$ cat src/rtl/axis_step_ctrl.sv
// axis_step_ctrl: single-axis step/direction pulse generator with a
// register interface, homing on a reference sensor, and driver-fault abort.
//
// Ports
//   Clk, nRst        clock, asynchronous active-low reset
//   WrEn/Addr/WrData register write strobe, address, data
//   RdData           registered read data (one Clk after Addr is sampled)
//   Ref              home sensor (async, falling edge = home)
//   Protect          driver fault (async, high = fault)
//   PlsOut           step pulse, PW cycles high at the start of each period
//   Dir              direction output (DirCmd ^ DirRev, held while busy)
//   Busy             high while not IDLE
//   Pos              signed position counter, wraps modulo 2^POS_W
module axis_step_ctrl #(
    parameter int POS_W = 20,
    parameter int DIV_W = 16,
    parameter int PW    = 4
) (
    input  logic             Clk,
    input  logic             nRst,
    input  logic             WrEn,
    input  logic [2:0]       Addr,
    input  logic [15:0]      WrData,
    output logic [15:0]      RdData,
    input  logic             Ref,
    input  logic             Protect,
    output logic             PlsOut,
    output logic             Dir,
    output logic             Busy,
    output logic [POS_W-1:0] Pos
);

    typedef enum logic [1:0] {IDLE, RUN, HALT} stepStateT;

    localparam logic [DIV_W-1:0] MinPeriod = DIV_W'(2 * PW);
    localparam logic [DIV_W-1:0] PwLast    = DIV_W'(PW - 1);

    stepStateT         state, nextState;
    logic [1:0]        refSync, protSync;
    logic              refPrev;
    logic              ctrlMode, ctrlDirCmd, ctrlDirRev, ctrlRefEn;
    logic [DIV_W-1:0]  divReg, curPeriod, cnt;
    logic [POS_W-1:0]  stepsReg, remain;
    logic              cmdWork, modeWork, stopPend;
    logic              fault, refDone;
    logic [15:0]       refPos;

    logic refS, protS;
    logic wrCtrl, startStb, stopStb, posClr, refClr, stopReq;
    logic dirCmdEff, dirRevEff, modeEff, startOk, periodEnd;
    logic enterRun, newPeriod, pulseStart, homeEv, stepUp;
    logic [DIV_W-1:0] periodEff;

    assign refS  = refSync[1];
    assign protS = protSync[1];

    // CTRL strobes and the CTRL value as it will be after this cycle's write,
    // so a Start write latches the direction/mode written alongside it.
    assign wrCtrl    = WrEn && (Addr == 3'd0);
    assign startStb  = wrCtrl && WrData[0];
    assign stopStb   = wrCtrl && WrData[1];
    assign posClr    = wrCtrl && WrData[6];
    assign refClr    = wrCtrl && WrData[7];
    assign modeEff   = wrCtrl ? WrData[2] : ctrlMode;
    assign dirCmdEff = wrCtrl ? WrData[3] : ctrlDirCmd;
    assign dirRevEff = wrCtrl ? WrData[4] : ctrlDirRev;

    assign stopReq   = stopStb || stopPend;
    assign periodEff = (divReg < MinPeriod) ? MinPeriod : divReg;
    assign periodEnd = (cnt == curPeriod - DIV_W'(1));
    assign startOk   = startStb && !stopStb && !fault && !protS &&
                       (modeEff || (stepsReg != '0));

    // State register
    always_ff @(posedge Clk or negedge nRst) begin
        if (!nRst) state <= IDLE;
        else       state <= nextState;
    end

    // Next-state logic. Stop only takes effect once the high phase is over
    // (cnt >= PW-1); since the period is at least 2*PW this also pre-empts
    // the next period start.
    always_comb begin
        nextState = state;
        case (state)
            IDLE: if (startOk) nextState = RUN;
            RUN: begin
                if (protS)                                  nextState = IDLE;
                else if (stopReq && (cnt >= PwLast))        nextState = HALT;
                else if (periodEnd && !modeWork && (remain == '0))
                                                            nextState = HALT;
            end
            HALT:    nextState = IDLE;
            default: nextState = IDLE;
        endcase
    end

    // Output / control decode
    always_comb begin
        Busy       = (state != IDLE);
        enterRun   = (state == IDLE) && (nextState == RUN);
        newPeriod  = (state == RUN) && (nextState == RUN) && periodEnd;
        pulseStart = enterRun || newPeriod;
        stepUp     = enterRun ? dirCmdEff : cmdWork;
        homeEv     = refPrev && !refS && ctrlRefEn && !refDone;
    end

    // Synchronisers and register file
    always_ff @(posedge Clk or negedge nRst) begin
        if (!nRst) begin
            refSync    <= '0;
            protSync   <= '0;
            refPrev    <= 1'b0;
            ctrlMode   <= 1'b0;
            ctrlDirCmd <= 1'b0;
            ctrlDirRev <= 1'b0;
            ctrlRefEn  <= 1'b0;
            divReg     <= MinPeriod;
            stepsReg   <= '0;
        end else begin
            refSync  <= {refSync[0], Ref};
            protSync <= {protSync[0], Protect};
            refPrev  <= refSync[1];
            if (WrEn) begin
                case (Addr)
                    3'd0: begin
                        ctrlMode   <= WrData[2];
                        ctrlDirCmd <= WrData[3];
                        ctrlDirRev <= WrData[4];
                        ctrlRefEn  <= WrData[5];
                    end
                    3'd1: divReg <= DIV_W'(WrData);
                    3'd2: stepsReg[15:0] <= WrData;
                    3'd3: stepsReg[POS_W-1:16] <= WrData[POS_W-17:0];
                    default: ;
                endcase
            end
        end
    end

    // Pulse timing and working copies
    always_ff @(posedge Clk or negedge nRst) begin
        if (!nRst) begin
            cnt       <= '0;
            curPeriod <= MinPeriod;
            remain    <= '0;
            cmdWork   <= 1'b0;
            modeWork  <= 1'b0;
            stopPend  <= 1'b0;
            PlsOut    <= 1'b0;
            Dir       <= 1'b0;
        end else begin
            if (pulseStart)        cnt <= '0;
            else if (state == RUN) cnt <= cnt + DIV_W'(1);
            else                   cnt <= '0;

            if (pulseStart) curPeriod <= periodEff;

            if (enterRun) begin
                remain   <= stepsReg - POS_W'(1);
                cmdWork  <= dirCmdEff;
                modeWork <= modeEff;
            end else if (newPeriod) begin
                remain <= remain - POS_W'(1);
            end

            if ((state == RUN) && (nextState == RUN)) stopPend <= stopPend || stopStb;
            else                                      stopPend <= 1'b0;

            PlsOut <= pulseStart || ((nextState == RUN) && PlsOut && (cnt < PwLast));

            // Direction tracks CTRL only while idle; it is frozen for a move.
            if (state == IDLE) Dir <= dirCmdEff ^ dirRevEff;
        end
    end

    // Position, homing, fault, read-back
    always_ff @(posedge Clk or negedge nRst) begin
        if (!nRst) begin
            Pos     <= '0;
            refPos  <= '0;
            refDone <= 1'b0;
            fault   <= 1'b0;
            RdData  <= '0;
        end else begin
            // Clears win over a step issued in the same cycle.
            if (homeEv || posClr) Pos <= '0;
            else if (pulseStart)  Pos <= stepUp ? Pos + POS_W'(1) : Pos - POS_W'(1);

            if (homeEv) refPos <= Pos[15:0];

            if (refClr)      refDone <= 1'b0;
            else if (homeEv) refDone <= 1'b1;

            // A fault still present keeps Fault set through a RefClr.
            if (protS)       fault <= 1'b1;
            else if (refClr) fault <= 1'b0;

            case (Addr)
                3'd0:    RdData <= {12'h0, fault, refDone, Busy, refS};
                3'd1:    RdData <= Pos[15:0];
                3'd2:    RdData <= 16'(Pos[POS_W-1:16]);
                3'd3:    RdData <= refPos;
                default: RdData <= '0;
            endcase
        end
    end

endmodule

$ cat config.mk
export PLATFORM = ihp-sg13g2
export DESIGN_NAME = axis_step_ctrl
export DESIGN_NICKNAME = d
export VERILOG_FILES = /design/src/rtl/axis_step_ctrl.sv
export SDC_FILE = /design/constraint.sdc
export NUM_CORES = 1
export LEC_CHECK = 0
export BUFFER_PORTS_ARGS = -buffer_cell sg13g2_buf_4
export CAP_MARGIN = 30
export CORE_MARGIN = 20
export CORE_UTILIZATION = 55
export DETAILED_ROUTE_END_ITERATION = 10
export PLACE_DENSITY = 0.82
export SLEW_MARGIN = 5
export SYNTH_ARGS = -nofsm -noshare
export SYNTH_HDL_FRONTEND = slang
export SYNTH_SLANG_ARGS = --single-unit
$ cat constraint.sdc
create_clock -name Clk -period 2.4 [get_ports Clk]
set_input_delay 0.24 -clock Clk [delete_from_list [all_inputs] [get_ports Clk]]
set_output_delay 0.24 -clock Clk [all_outputs]
set_load 0.01 [all_outputs]
Word level (Yosys, flattened, before mapping)
Cells that the tools add are included.
{"block": "word_totals", "out_inout_bits": 39, "word_cells": 107, "reg_bits": 158}
{"block": "classes", "reduce_logical": 44, "bitwise": 1, "n_lt_le_gt_ge": 3, "n_addsub": 6, "eq_ne": 6, "muxes": 23}
{"operator": "2-to-1 mux 20 bit", "n": 5}
{"operator": "case mux 16 bit (4 select lines)", "n": 1}
{"operator": "subtractor 20 x 1 -> 20 bit (second input constant)", "n": 3}
{"operator": "2-to-1 mux 16 bit", "n": 3}
{"operator": "adder 20 x 1 -> 20 bit (second input constant)", "n": 1}
{"operator": "logical AND 1 bit", "n": 20}
{"operator": "logical NOT 20 bit", "n": 1}
{"operator": "nonzero test 20 bit", "n": 1}
{"operator": "adder 16 x 1 -> 16 bit (second input constant)", "n": 1}
{"operator": "== test 16 bit", "n": 1}
{"operator": ">= comparator 16 x 2 -> 1 bit (second input constant)", "n": 1}
{"operator": "< comparator 16 x 2 -> 1 bit (second input constant)", "n": 1}
{"operator": "< comparator 16 x 4 -> 1 bit (second input constant)", "n": 1}
{"operator": "subtractor 16 x 1 -> 16 bit (second input constant)", "n": 1}
{"operator": "nonzero test 2 bit", "n": 5}
{"operator": "2-to-1 mux 1 bit", "n": 9}
{"operator": "2-to-1 mux 2 bit", "n": 4}
{"operator": "AND reduction 2 bit", "n": 4}
{"operator": "== test 3 x 2 -> 1 bit (second input constant)", "n": 2}
{"operator": "logical NOT 1 bit", "n": 6}
{"operator": "logical OR 1 bit", "n": 5}
{"operator": "== test 2 x 1 -> 1 bit (second input constant)", "n": 2}
{"operator": "case mux 2 bit (2 select lines)", "n": 1}
{"operator": "== test 3 x 1 -> 1 bit (second input constant)", "n": 1}
{"operator": "other kinds (3)", "n": 3}

Logic depth before layout (Yosys ltp)
Gate-level depths: netlist of run 1.
{"block": "logic_depth", "word_depth": 16, "ltp_mapped": 13, "mapped_depth_nobuf": 9}

Least setup slack after synthesis of run 1
No wires, ideal clock.
{"block": "synth_timing", "path_type": "register to register", "start": "register curPeriod[9]", "end": "register Pos[12]", "period_less_slack_ns": 1.680, "stages_incl_launch_ff": 12, "arrival_ns": 1.552, "t_required_ns": 2.272, "setup_time_ns": 0.128, "slack_ns": 0.720, "cell_sequence": "dfrbpq_1 -> buf_2 -> or4_1 -> nor3_2 -> and3_1 -> o21ai_1 -> nor4_2 -> a21oi_2 -> buf_4 -> buf_8 -> or3_1 -> a21oi_2"}
{"block": "synth_between", "elab_chain_len": 14, "word_cells_on_any_way": 18}
{"item": "start, declared", "line": "42", "rtl": "logic [DIV_W-1:0] divReg, curPeriod, cnt;"}
{"item": "start signal, assigned", "line": "145", "rtl": "curPeriod <= MinPeriod;"}
{"item": "start signal, assigned", "line": "157", "rtl": "if (pulseStart) curPeriod <= periodEff;"}
{"item": "subtractor 16 x 1 -> 16 bit (*)", "line": "70", "rtl": "assign periodEnd = (cnt == curPeriod - DIV_W'(1));"}
{"item": "== test 16 bit (*)", "line": "70"}
{"item": "logical AND 1 bit (2 in a row)", "line": "90", "rtl": "else if (periodEnd && !modeWork && (remain == '0))"}
{"item": "2-to-1 mux 2 bit", "line": "90"}
{"item": "2-to-1 mux 2 bit", "line": "89", "rtl": "else if (stopReq && (cnt >= PwLast)) nextState = HALT;"}
{"item": "2-to-1 mux 2 bit", "line": "88", "rtl": "if (protS) nextState = IDLE;"}
{"item": "case mux 2 bit (2 select lines)", "line": "85", "rtl": "case (state)"}
{"item": "== test 2 x 1 -> 1 bit", "line": "101, 102"}
{"item": "logical AND 1 bit", "line": "101", "rtl": "enterRun = (state == IDLE) && (nextState == RUN);"}
{"item": "2-to-1 mux 1 bit"}
{"item": "2-to-1 mux 20 bit (2 in a row)", "line": "188", "rtl": "else if (pulseStart) Pos <= stepUp ? Pos + POS_W'(1) : Pos - POS_W'(1);"}
{"item": "2-to-1 mux 20 bit", "line": "187", "rtl": "if (homeEv || posClr) Pos <= '0;"}
{"item": "end signal, assigned", "line": "188"}
{"item": "end, declared", "line": "30", "rtl": "output logic [POS_W-1:0] Pos"}
Mark *: on every way between the ends. The rest lies on a longest branch, timed or not. The select of a mux whose other input is x is not followed.
A chain may end at the register's enable or synchronous reset.

Worst setup path in the final report of run 1
{"block": "layout_timing", "start": "input port Addr[2]", "end": "register remain[18]"}
{"block": "layout_between", "elab_chain_len": 14, "word_cells_on_any_way": 23}
{"item": "start, declared", "line": "22", "rtl": "input logic [2:0] Addr,"}
{"item": "logical NOT 3 bit (*)", "line": "59", "rtl": "assign wrCtrl = WrEn && (Addr == 3'd0);"}
{"item": "logical AND 1 bit (*)", "line": "59"}
{"item": "logical AND 1 bit", "line": "61", "rtl": "assign stopStb = wrCtrl && WrData[1];"}
{"item": "logical NOT 1 bit", "line": "71", "rtl": "assign startOk = startStb && !stopStb && !fault && !protS &&"}
{"item": "logical AND 1 bit (4 in a row)", "line": "71"}
{"item": "2-to-1 mux 2 bit", "line": "86", "rtl": "IDLE: if (startOk) nextState = RUN;"}
{"item": "case mux 2 bit (2 select lines) (*)", "line": "85"}
{"item": "== test 2 x 1 -> 1 bit (*)", "line": "101, 102"}
{"item": "logical AND 1 bit (2 in a row)", "line": "102", "rtl": "newPeriod = (state == RUN) && (nextState == RUN) && periodEnd;"}
{"item": "nonzero test 2 bit (no line)"}
{"item": "end signal, assigned", "line": "160", "rtl": "remain <= stepsReg - POS_W'(1);"}
{"item": "end signal, assigned", "line": "164", "rtl": "remain <= remain - POS_W'(1);"}
{"item": "end, declared", "line": "43", "rtl": "logic [POS_W-1:0] stepsReg, remain;"}
Mark *: on every way between the ends. The rest lies on a longest branch, timed or not.

==> impl_metrics.csv, run 1 <==
group,metric,value,unit
run_status,outcome,"complete, but fails checks",
run_status,violations,"fanout limit",
setup_path,cp.arrival,2.36,ns
clock_tree,clkTransAtPathRegs,0.03,ns
clock_tree,cts_tree,"built",
synthesis,syn_area,0.0154,sq mm
setup_path,cp_max_fo,7,
setup_path,cp_slowest_cell,"dlygate4sd3_1",
synthesis,synth.most_common_cell,"dfrbpq_1",
grt,grt_busiest_layer,"Metal2",
min_path,hold_class,"input port to register",
cells_and_area,drive_gt1_frac,0.151,
grt,grt_pass1_wl,44900,um
timing,fin_ws,0.294,ns
grt,track_usage,0.0917,
timing,setup_tns,0,ns
die,fp.dieH,207,um
synthesis,postSynthCellCount,846,
synthesis,post_synth_mux_area_share,0.0948,
clock_tree,cts_setup_buffers,0,
clock_tree,cts_buffers,49,
timing,worst_pin_slew,0.591,ns
synthesis,yosysWarningCount,1,
setup_path,worstSetupPathType,"input port to register",
timing,final_hold_viol_count,0,
synthesis,ys_seq_area_frac,0.503,
routing,vias,6598,
synthesis,synth-seq-cells,158,
synthesis,avgSynthCellArea,18.2,sq um
timing,fmax,0.475,GHz
routing,drc,0,
timing,fin_crit,2.11,ns
grt,use_metal2,0.241,
synthesis,synthSimpleGateAreaFrac,0.219,
cells_and_area,final_net_count,993,
power,leakagePower,0.725,uW
placement,placed_cell_area,0.0162,sq mm
placement,dp_slack,0.352,ns
placement,gp_congestion,0.518,
routing,wire_per_inst,29.8,um
clock_tree,ctsHtreeMaxLevel,5,
grt,antenna_found_initial,0,
clock_tree,clkLatencyLatePin,0.37,ns
placement,dpl.hpwl,21900,um
routing,vias_per_cell,6.81,
setup_path,cp_cell_sequence,"dlygate4sd3_1, buf_4, nor2_1, and2_1, nand4_1, or4_1, a21o_1, nor4_1, xor2_1, a21o_1",
synthesis,synth_compound_area_frac,0.0900,
clock_tree,cts_sinks,158,
die,taps,0,
setup_path,critical_path.startpoint_type,"input port",
setup_path,crit_path_end_kind,"register",
clock_tree,ctsLongestPathBuffers,3,
timing,drv_fanout,1,
grt,grt_start_max_net_pins,17,
synthesis,synth_xor_area_frac,0.0443,
routing,wl,28900,um
timing,setup_violations,0,
synthesis,yosysTopAreaCellShare,0.503,
timing,rsz0062_at_grt,"false",
clock_tree,cts_root_buf,"buf_8",
power,pwr_density_cell,404,mW/mm^2
timing,min_period_over_period,0.878,
die,io_pins,63,
die,initial_core_util,0.567,
die,dieArea,0.0430,sq mm
timing,skew,0.00704,ns
cells_and_area,diodes,0,
power,peakVddDrop,10000,uV
synthesis,syn-num-nets,870,
die,rows,43,
placement,io_buffers,62,
synthesis,synth_top_area_cell,"dfrbpq_1",
grt,metal3_usage,0.134,
cells_and_area,design_area,0.0178,sq mm
routing,drtAntennaViolNets,0,
setup_path,cp.required,2.65,ns
die,dieWidth,207,um
setup_path,crit_path_frequent_cell,"a21o_1",
routing,drt_iter0_markers,426,
timing,slew_viol_final,0,
synthesis,synthTopCellsByArea,"dfrbpq_1, mux2_1, nor2_1, a21oi_1, o21ai_1",
setup_path,cpPeakStageDelay,0.36,ns
job,maxCapViolCount,0,
synthesis,synth-main-ff-cell,"dfrbpq_1",
grt,grt_remaining_overflow,0,
die,core_area,0.0272,sq mm
routing,dr.pass1.iters,5,
cells_and_area,utilization,0.655,
timing,slew_headroom,0.764,
grt,grt_pass1_vias,6563,
synthesis,synth_comb_area_leader,"simple AND/OR/NAND/NOR gates",
synthesis,synthDistinctLibCells,35,
grt,metal4_usage,0.00386,
power,power,7190,uW
synthesis,synthTopCellsByCount,"dfrbpq_1, mux2_1, nor2_1, nand2_1",
cells_and_area,area_growth,15.5,%
what timing repair did:
action,in CTS,in global routing
hold buffers,3,0
hold endpoints to repair,4,0
gates resized for setup,0,0
stage by stage:
step	hold slack, ns	cells
floorplan	0.184	846
finish	0.0453	969
CTS	0.0274	969
global placement	0.186	915
detailed placement	0.187	915
global route	0.0217	969
final timing paths:
path | from | endpoint | slack, ns | depth (start not counted)
setup / recovery | Addr[2] | remain[18] | 0.29 | 10
hold / removal | WrData[3] | divReg[3] | 0.05 | 2
setup reg to reg | curPeriod[5] | Pos[0] | 0.37 | 11
hold reg to reg | refSync[0] | refSync[1] | 0.19 | 0
max in group asynchronous | nRst | stepsReg[10] | 1.65 | 4
min in group asynchronous | nRst | refPos[7] | 0.08 | 1
registers in the layout (all words and copies together) (netlist names), 2 cells and up:
name	count
state	2
protSync	2
RdData	16
cnt	16
refPos	16
curPeriod	16
stepsReg	20
remain	20
refSync	2
Pos	20
divReg	16
where the power goes:
| part | internal (uW) | total (uW) | switching (uW) |
|---|---|---|---|
| Sequential | 3800 | 3910 | 114 |
| Clock | 1980 | 2850 | 869 |
| Combinational | 215 | 425 | 209 |
layer usage:
| metal | vias to the layer above | routed length (um) |
|---|---|---|
| Metal5 | - | 67 |
| Metal1 | 3343 | - |
| Metal3 | 215 | 11600 |
| Metal2 | 3028 | 15900 |
| Metal4 | 12 | 1330 |
layout make-up:
cell class              instances  area [sq um]
flip-flops and latches        158          7740
clock inverters                 2          10.9
clock buffers                  49          1500
multi-input cells             600          6890
inverters                      19           105
fillers                      1222          9380
repair buffers                141          1520
kinds of logic after synthesis:
| logic type | Yosys count |
|---|---|
| buffers and inverters | 88 |
| XOR/XNOR | 47 |
| multiplexers | 76 |
| flip-flops | 158 |
| AND/OR/NAND/NOR | 345 |
| AO/OA/AOI/OAI | 132 |
cell usage in the layout, fill, tap and decap left out, types with 11 or more instances in the layout:
cell type,instances
nor2b_1,26
o21ai_1,44
and2_1,15
and4_1,11
buf_8,34
nand4_1,11
or3_1,28
a21oi_2,19
buf_4,62
a22oi_1,11
nor3_1,34
buf_1,74
dfrbpq_1,158
inv_1,20
xor2_1,20
nand2b_1,26
nand2_1,52
xnor2_1,27
buf_16,16
or2_1,11
mux2_1,72
nor2_1,58
a21oi_1,44
nor4_1,23
nand3_1,14
critical path, delay by kind of cell:
| family | cells | cell delay, ns |
|---|---|---|
| xor+xnor | 1 | 0.16 |
| buf+inv | 2 | 0.46 |
| simple gates | 5 | 1.18 |
| compound gates | 2 | 0.30 |
No activity file was read; power rests on OpenSTA's default activity.
==> inputs of run 2 (changes only) <==
Settings changed: CELL_PAD_IN_SITES_DETAIL_PLACEMENT set to 1, CELL_PAD_IN_SITES_GLOBAL_PLACEMENT set to 1, CORE_MARGIN 20 to not set, CORE_UTILIZATION 55 to 50, PLACE_DENSITY 0.82 to 0.89, SETUP_SLACK_MARGIN set to 0.4.
==> run 2 against run 1 <==
Effect of this change: the run still ends with fanout limit unresolved; clock power is 1% higher; sequential share of layout area is 0.90 points lower; register-to-register slack better by 0.06 ns; critical path depth shrank 1; clock skew increased by 0.011 ns; critical endpoint is now remain[19]; largest cell class unchanged.
==> impl_metrics.csv, run 2 (synthesized netlist as in run 1, its figures left out) <==
group,metric,value,unit
routing,metal4_length,1690,um
timing,setup_tns,0,ns
clock_tree,ctsLongestPathBuffers,3,
clock_tree,cts_root_buf,"buf_8",
grt,grt_start_max_net_pins,17,
setup_path,crit_path_end_kind,"register",
routing,vias_per_cell,7.14,
setup_path,r2r_cells,9,
cells_and_area,fill_cells,1842,
timing,skew,0.0179,ns
min_path,min_path_cells,2,
setup_path,worstSetupPathType,"register to register",
setup_path,critical_path.startpoint_type,"register",
routing,wl,34600,um
timing,fmax,0.508,GHz
placement,gp_congestion,0.500,
timing,setup_violations,0,
clock_tree,ctsHtreeMaxLevel,5,
timing,slew_viol_final,0,
min_path,hold-path-endpoint,"divReg[3]",
min_path,hp-start,"WrData[3]",
die,taps,0,
setup_path,crit_path_frequent_cell,"a221oi_1",
timing,fin_ws,0.433,ns
routing,dr.pass1.iters,4,
placement,dpl.hpwl,24300,um
die,dieWidth,210,um
timing,drv_fanout,1,
routing,drt-metal2-wl,19700,um
grt,grt_pass1_vias,7321,
setup_path,cp.required,2.62,ns
setup_path,regToRegStartpoint,"stepsReg[0]",
placement,placed_cell_area,0.0162,sq mm
clock_tree,clkLatencyLatePin,0.38,ns
routing,drc,0,
cells_and_area,design_area,0.0182,sq mm
placement,dp_slack,0.256,ns
cells_and_area,top_regs,"Pos (20), remain (20), stepsReg (20)",
power,leakagePower,0.800,uW
timing,final_hold_viol_count,0,
routing,wl_metal3,13200,um
min_path,hold_class,"input port to register",
grt,grt_pass1_wl,53600,um
grt,track_usage,0.105,
grt,antenna_found_initial,0,
routing,vias,7115,
cells_and_area,final_net_count,1020,
setup_path,cp_cell_sequence,"nor4_2, nand3_1, nor4_1, a221oi_1, buf_1, a21o_1, nor3_2, a221oi_1, a221oi_1",
setup_path,cpPeakStageDelay,0.26,ns
timing,rsz0062_at_grt,"true",
timing,worst_pin_slew,0.547,ns
clock_tree,cts_tree,"built",
cells_and_area,layout_commonest_cell,"dfrbpq_1",
clock_tree,clkTransAtPathRegs,0.03,ns
cells_and_area,drive_gt1_frac,0.182,
timing,min_period_over_period,0.820,
cells_and_area,diodes,0,
die,io_pins,63,
routing,drtAntennaViolNets,0,
setup_path,cp_max_fo,6,
timing,slew_headroom,0.782,
cells_and_area,layout_common_cells,"dfrbpq_1, buf_1, mux2_1, buf_4, nor2_1",
clock_tree,cts_sinks,158,
job,maxCapViolCount,0,
die,dieArea,0.0443,sq mm
routing,wire_per_inst,34.7,um
die,core_area,0.0305,sq mm
die,initial_core_util,0.505,
power,pwr_density_cell,400,mW/mm^2
setup_path,r2r_end,"remain[19]",
grt,grt_remaining_overflow,0,
setup_path,cp.arrival,2.18,ns
run_status,violations,"fanout limit",
timing,fin_crit,1.97,ns
power,peakVddDrop,4260,uV
cells_and_area,final_cells,996,
setup_path,cp_slowest_cell,"nor4_2",
cells_and_area,area_growth,17.9,%
setup_path,r2r_slack,0.43,ns
run_status,outcome,"complete, but fails checks",
die,rows,46,
placement,placed_cells,917,
routing,drt_iter0_markers,599,
clock_tree,cts_buffers,49,
placement,io_buffers,62,
die,fp.dieH,210,um
run 2: cell count changes in the layout (fill, tap and decap cells not counted), moves of 4 or more:
cell    before  now
buf_2        1   13
nor4_2       6   14
nor3_2       5    9
nor3_1      34   30
buf_1       74   87
nor4_1      23   15
run 2: worst max-delay path by stage:
stage | cells after the start | start | endpoint
after floorplan | 11 | curPeriod[9] | Pos[12]
after global placement | 10 | WrEn | Pos[12]
after detailed placement | 10 | WrEn | Pos[12]
after CTS | 9 | curPeriod[5] | remain[2]
after global routing | 9 | cnt[2] | remain[19]
final | 9 | stepsReg[0] | remain[19]
run 2: cell type report:
| class | instances | area, sq um | area share |
|---|---|---|---|
| repair buffers | 168 | 1750 | 0.0965 |
| clock buffers | 49 | 1500 | 0.0829 |
| multi-input cells | 600 | 7040 | 0.388 |
| inverters | 19 | 105 | 0.00580 |
| flip-flops and latches | 158 | 7740 | 0.427 |
| clock inverters | 2 | 10.9 | 0.000600 |
run 2: stage by stage:
step           total power (uW)  hold WS, ns   util
2_1_floorplan              4170        0.184      -
3_5_place_dp               4380        0.185  0.533
3_3_place_gp               4350        0.184  0.533
5_1_grt                    7460     0.000623  0.596
4_1_cts                    7270      0.00558  0.587
6_report                   7270       0.0508  0.596
run 2: timing repair:
| item | 4_1_cts | 5_1_grt |
|---|---|---|
| resized for setup | 8 | 20 |
| pin swaps | 4 | 17 |
| hold buffers | 2 | 1 |
| setup buffers | 7 | 18 |
| setup endpoints to repair | 36 | 64 |
| endpoints found under the hold margin | 2 | 4 |
run 2: critical path, delay by kind of cell (launching register included):
family | cells | cell delay [ns]
AOI/OAI and AO/OA | 4 | 0.59
DFF | 1 | 0.23
buffers and inverters | 1 | 0.12
and+or+nand+nor | 4 | 0.86
run 2: report_power, final:
part | total, uW | internal (uW) | switching (uW)
Clock | 2890 | 1980 | 908
Combinational | 454 | 220 | 234
Sequential | 3930 | 3800 | 128
Total | 7270 | 6000 | 1270
run 2: layer usage:
metal	global-route usage	vias to the layer above	part of all wire
Metal3	0.140	239	0.38
Metal5	0	-	0
Metal1	-	3402	-
Metal2	0.289	3474	0.57
Metal4	0.00679	0	0.049
==> inputs of run 3 (changes only) <==
Clock period 2.4 ns to 2 ns, I/O delays scaled along.
==> run 3 against run 2 <==
Effect of this change: the run ends with fanout limit, setup timing unresolved; worst hold slack worse by 0.031 ns; critical path depth up 4; clock power grew 24%; flip-flop and latch count did not move; global-route usage increased by 2.4 points; cell count grew 10%; utilization up 5.6 points; register-to-register slack got worse by 0.58 ns; non-clock buffer count up 100.
==> impl_metrics.csv, run 3 (synthesized netlist as in run 1, its figures left out) <==
group,metric,value,unit
run_status,outcome,"complete, but fails checks",
run_status,violations,"fanout limit, setup timing",
placement,placed_cells,935,
routing,metal4_length,5530,um
setup_path,cp_slowest_cell,"or3_1",
placement,dpl.hpwl,24600,um
setup_path,cp_cell_sequence,"or3_1, nor4_2, buf_2, and3_1, a221oi_1, buf_2, buf_1, buf_1, nor2_1, nand4_1, buf_2, and2_1, a22oi_1",
routing,vias,8428,
die,rows,46,
clock_tree,ctsLongestPathBuffers,3,
clock_tree,cts_root_buf,"buf_8",
timing,fin_ws,-0.150,ns
setup_path,cp_max_fo,5,
clock_tree,cts_sinks,158,
cells_and_area,fill_cells,1785,
setup_path,critical_path.startpoint_type,"register",
grt,grt_remaining_overflow,0,
placement,io_buffers,62,
die,taps,0,
routing,drc,0,
grt,grt_pass1_vias,7866,
timing,fin_crit,2.15,ns
setup_path,worstSetupPathType,"register to register",
setup_path,crit_path_frequent_cell,"buf_2",
routing,dr.pass1.iters,5,
cells_and_area,seq_area,0.00777,sq mm
placement,placed_cell_area,0.0165,sq mm
die,fp.dieH,210,um
timing,skew,0.0212,ns
setup_path,cpPeakStageDelay,0.25,ns
routing,drt-metal2-wl,25700,um
routing,vias_per_cell,7.68,
power,leakagePower,0.708,uW
clock_tree,ctsHtreeMaxLevel,5,
routing,wl,47500,um
timing,rsz0062_at_grt,"true",
cells_and_area,top_regs,"Pos (20), remain (20), stepsReg (20)",
grt,grt_pass1_wl,63900,um
grt,track_usage,0.128,
job,maxCapViolCount,0,
grt,antenna_found_initial,0,
clock_tree,clkLatencyLatePin,0.39,ns
die,core_area,0.0305,sq mm
die,dieWidth,210,um
min_path,hold_class,"input port to register",
setup_path,cp.required,2.23,ns
timing,drv_fanout,1,
cells_and_area,diodes,0,
timing,setup_violations,6,
power,pwr_density_cell,451,mW/mm^2
routing,wire_per_inst,43.3,um
setup_path,cp.arrival,2.38,ns
die,dieArea,0.0443,sq mm
cells_and_area,layout_commonest_cell,"dfrbpq_1",
cells_and_area,layout_common_cells,"dfrbpq_1, buf_1, mux2_1, buf_4, buf_8",
timing,slew_headroom,0.709,
power,peakVddDrop,9790,uV
placement,gp_congestion,0.502,
cells_and_area,area_growth,29.0,%
timing,final_hold_viol_count,0,
routing,drtAntennaViolNets,0,
power,power,8950,uW
grt,grt_start_max_net_pins,17,
clock_tree,cts_buffers,49,
die,io_pins,63,
timing,slew_viol_final,0,
cells_and_area,final_net_count,1120,
timing,fmax,0.465,GHz
setup_path,cp_top_family,"simple AND/OR/NAND/NOR gates",
timing,setup_tns,-0.270,ns
die,initial_core_util,0.505,
cells_and_area,final_cells,1097,
cells_and_area,design_area,0.0199,sq mm
cells_and_area,utilization,0.652,
timing,worst_pin_slew,0.730,ns
setup_path,crit_path_end_kind,"register",
clock_tree,clkTransAtPathRegs,0.03,ns
cells_and_area,multiInputGateArea,0.00730,sq mm
routing,drt_iter0_markers,896,
clock_tree,cts_tree,"built",
cells_and_area,drive_gt1_frac,0.258,
routing,wl_metal3,16200,um
setup_path,path_buf_inv,5,
timing,min_period_over_period,1.07,
## run 3: where the power goes
| part | switching [uW] | internal, uW |
|---|---|---|
| sequential | 167 | 4560 |
| combinational | 359 | 292 |
| clock | 1190 | 2380 |
## run 3: final cells by class
| type | instances | area share |
|---|---|---|
| sequential | 158 | 0.391 |
| multi-input combinational | 600 | 0.368 |
| timing repair buffer | 268 | 0.159 |
| clock buffer | 50 | 0.0761 |
| inverter | 19 | 0.00530 |
| clock inverter | 2 | 0.000548 |
## run 3: metrics by stage
| step | hold WS, ns | setup WS [ns] |
|---|---|---|
| floorplan | 0.184 | 0.335 |
| global placement | 0.184 | 0.0642 |
| detailed placement | 0.188 | 0.0169 |
| CTS | 0.00126 | 0.258 |
| global route | -0.0213 | -0.218 |
| finish | 0.0201 | -0.150 |
## run 3: layer usage
metal,share of wire,vias to the layer above,global-route usage
Metal5,0.0010,-,0
Metal4,0.12,12,0.0109
Metal3,0.34,593,0.157
Metal2,0.54,4204,0.372
Metal1,-,3619,-
## run 3: final timing paths
kind,from,endpoint,slack (ns),depth (start not counted)
setup / recovery,stepsReg[13],remain[15],-0.15,13
hold / removal,WrData[15],divReg[15],0.02,2
setup reg to reg,stepsReg[13],remain[15],-0.15,13
hold reg to reg,refSync[0],refSync[1],0.20,0
max in group asynchronous,nRst,curPeriod[6],1.21,4
min in group asynchronous,nRst,RdData[8],0.17,2
## run 3: repair_timing
item,4_1_cts,5_1_grt
hold buffers,4,6
resized for setup,105,45
hold endpoints to repair,7,6
setup endpoints to repair,76,77
setup buffers,78,22
pin swaps,73,43
## run 3: worst register-to-register path: cells and delay by family (launching register included)
kind                   cells  stage delay [ns]
flip-flops                 1             0.24
buffers and inverters      5             0.61
AND/OR/NAND/NOR            6             0.94
AO/OA/AOI/OAI              2             0.20
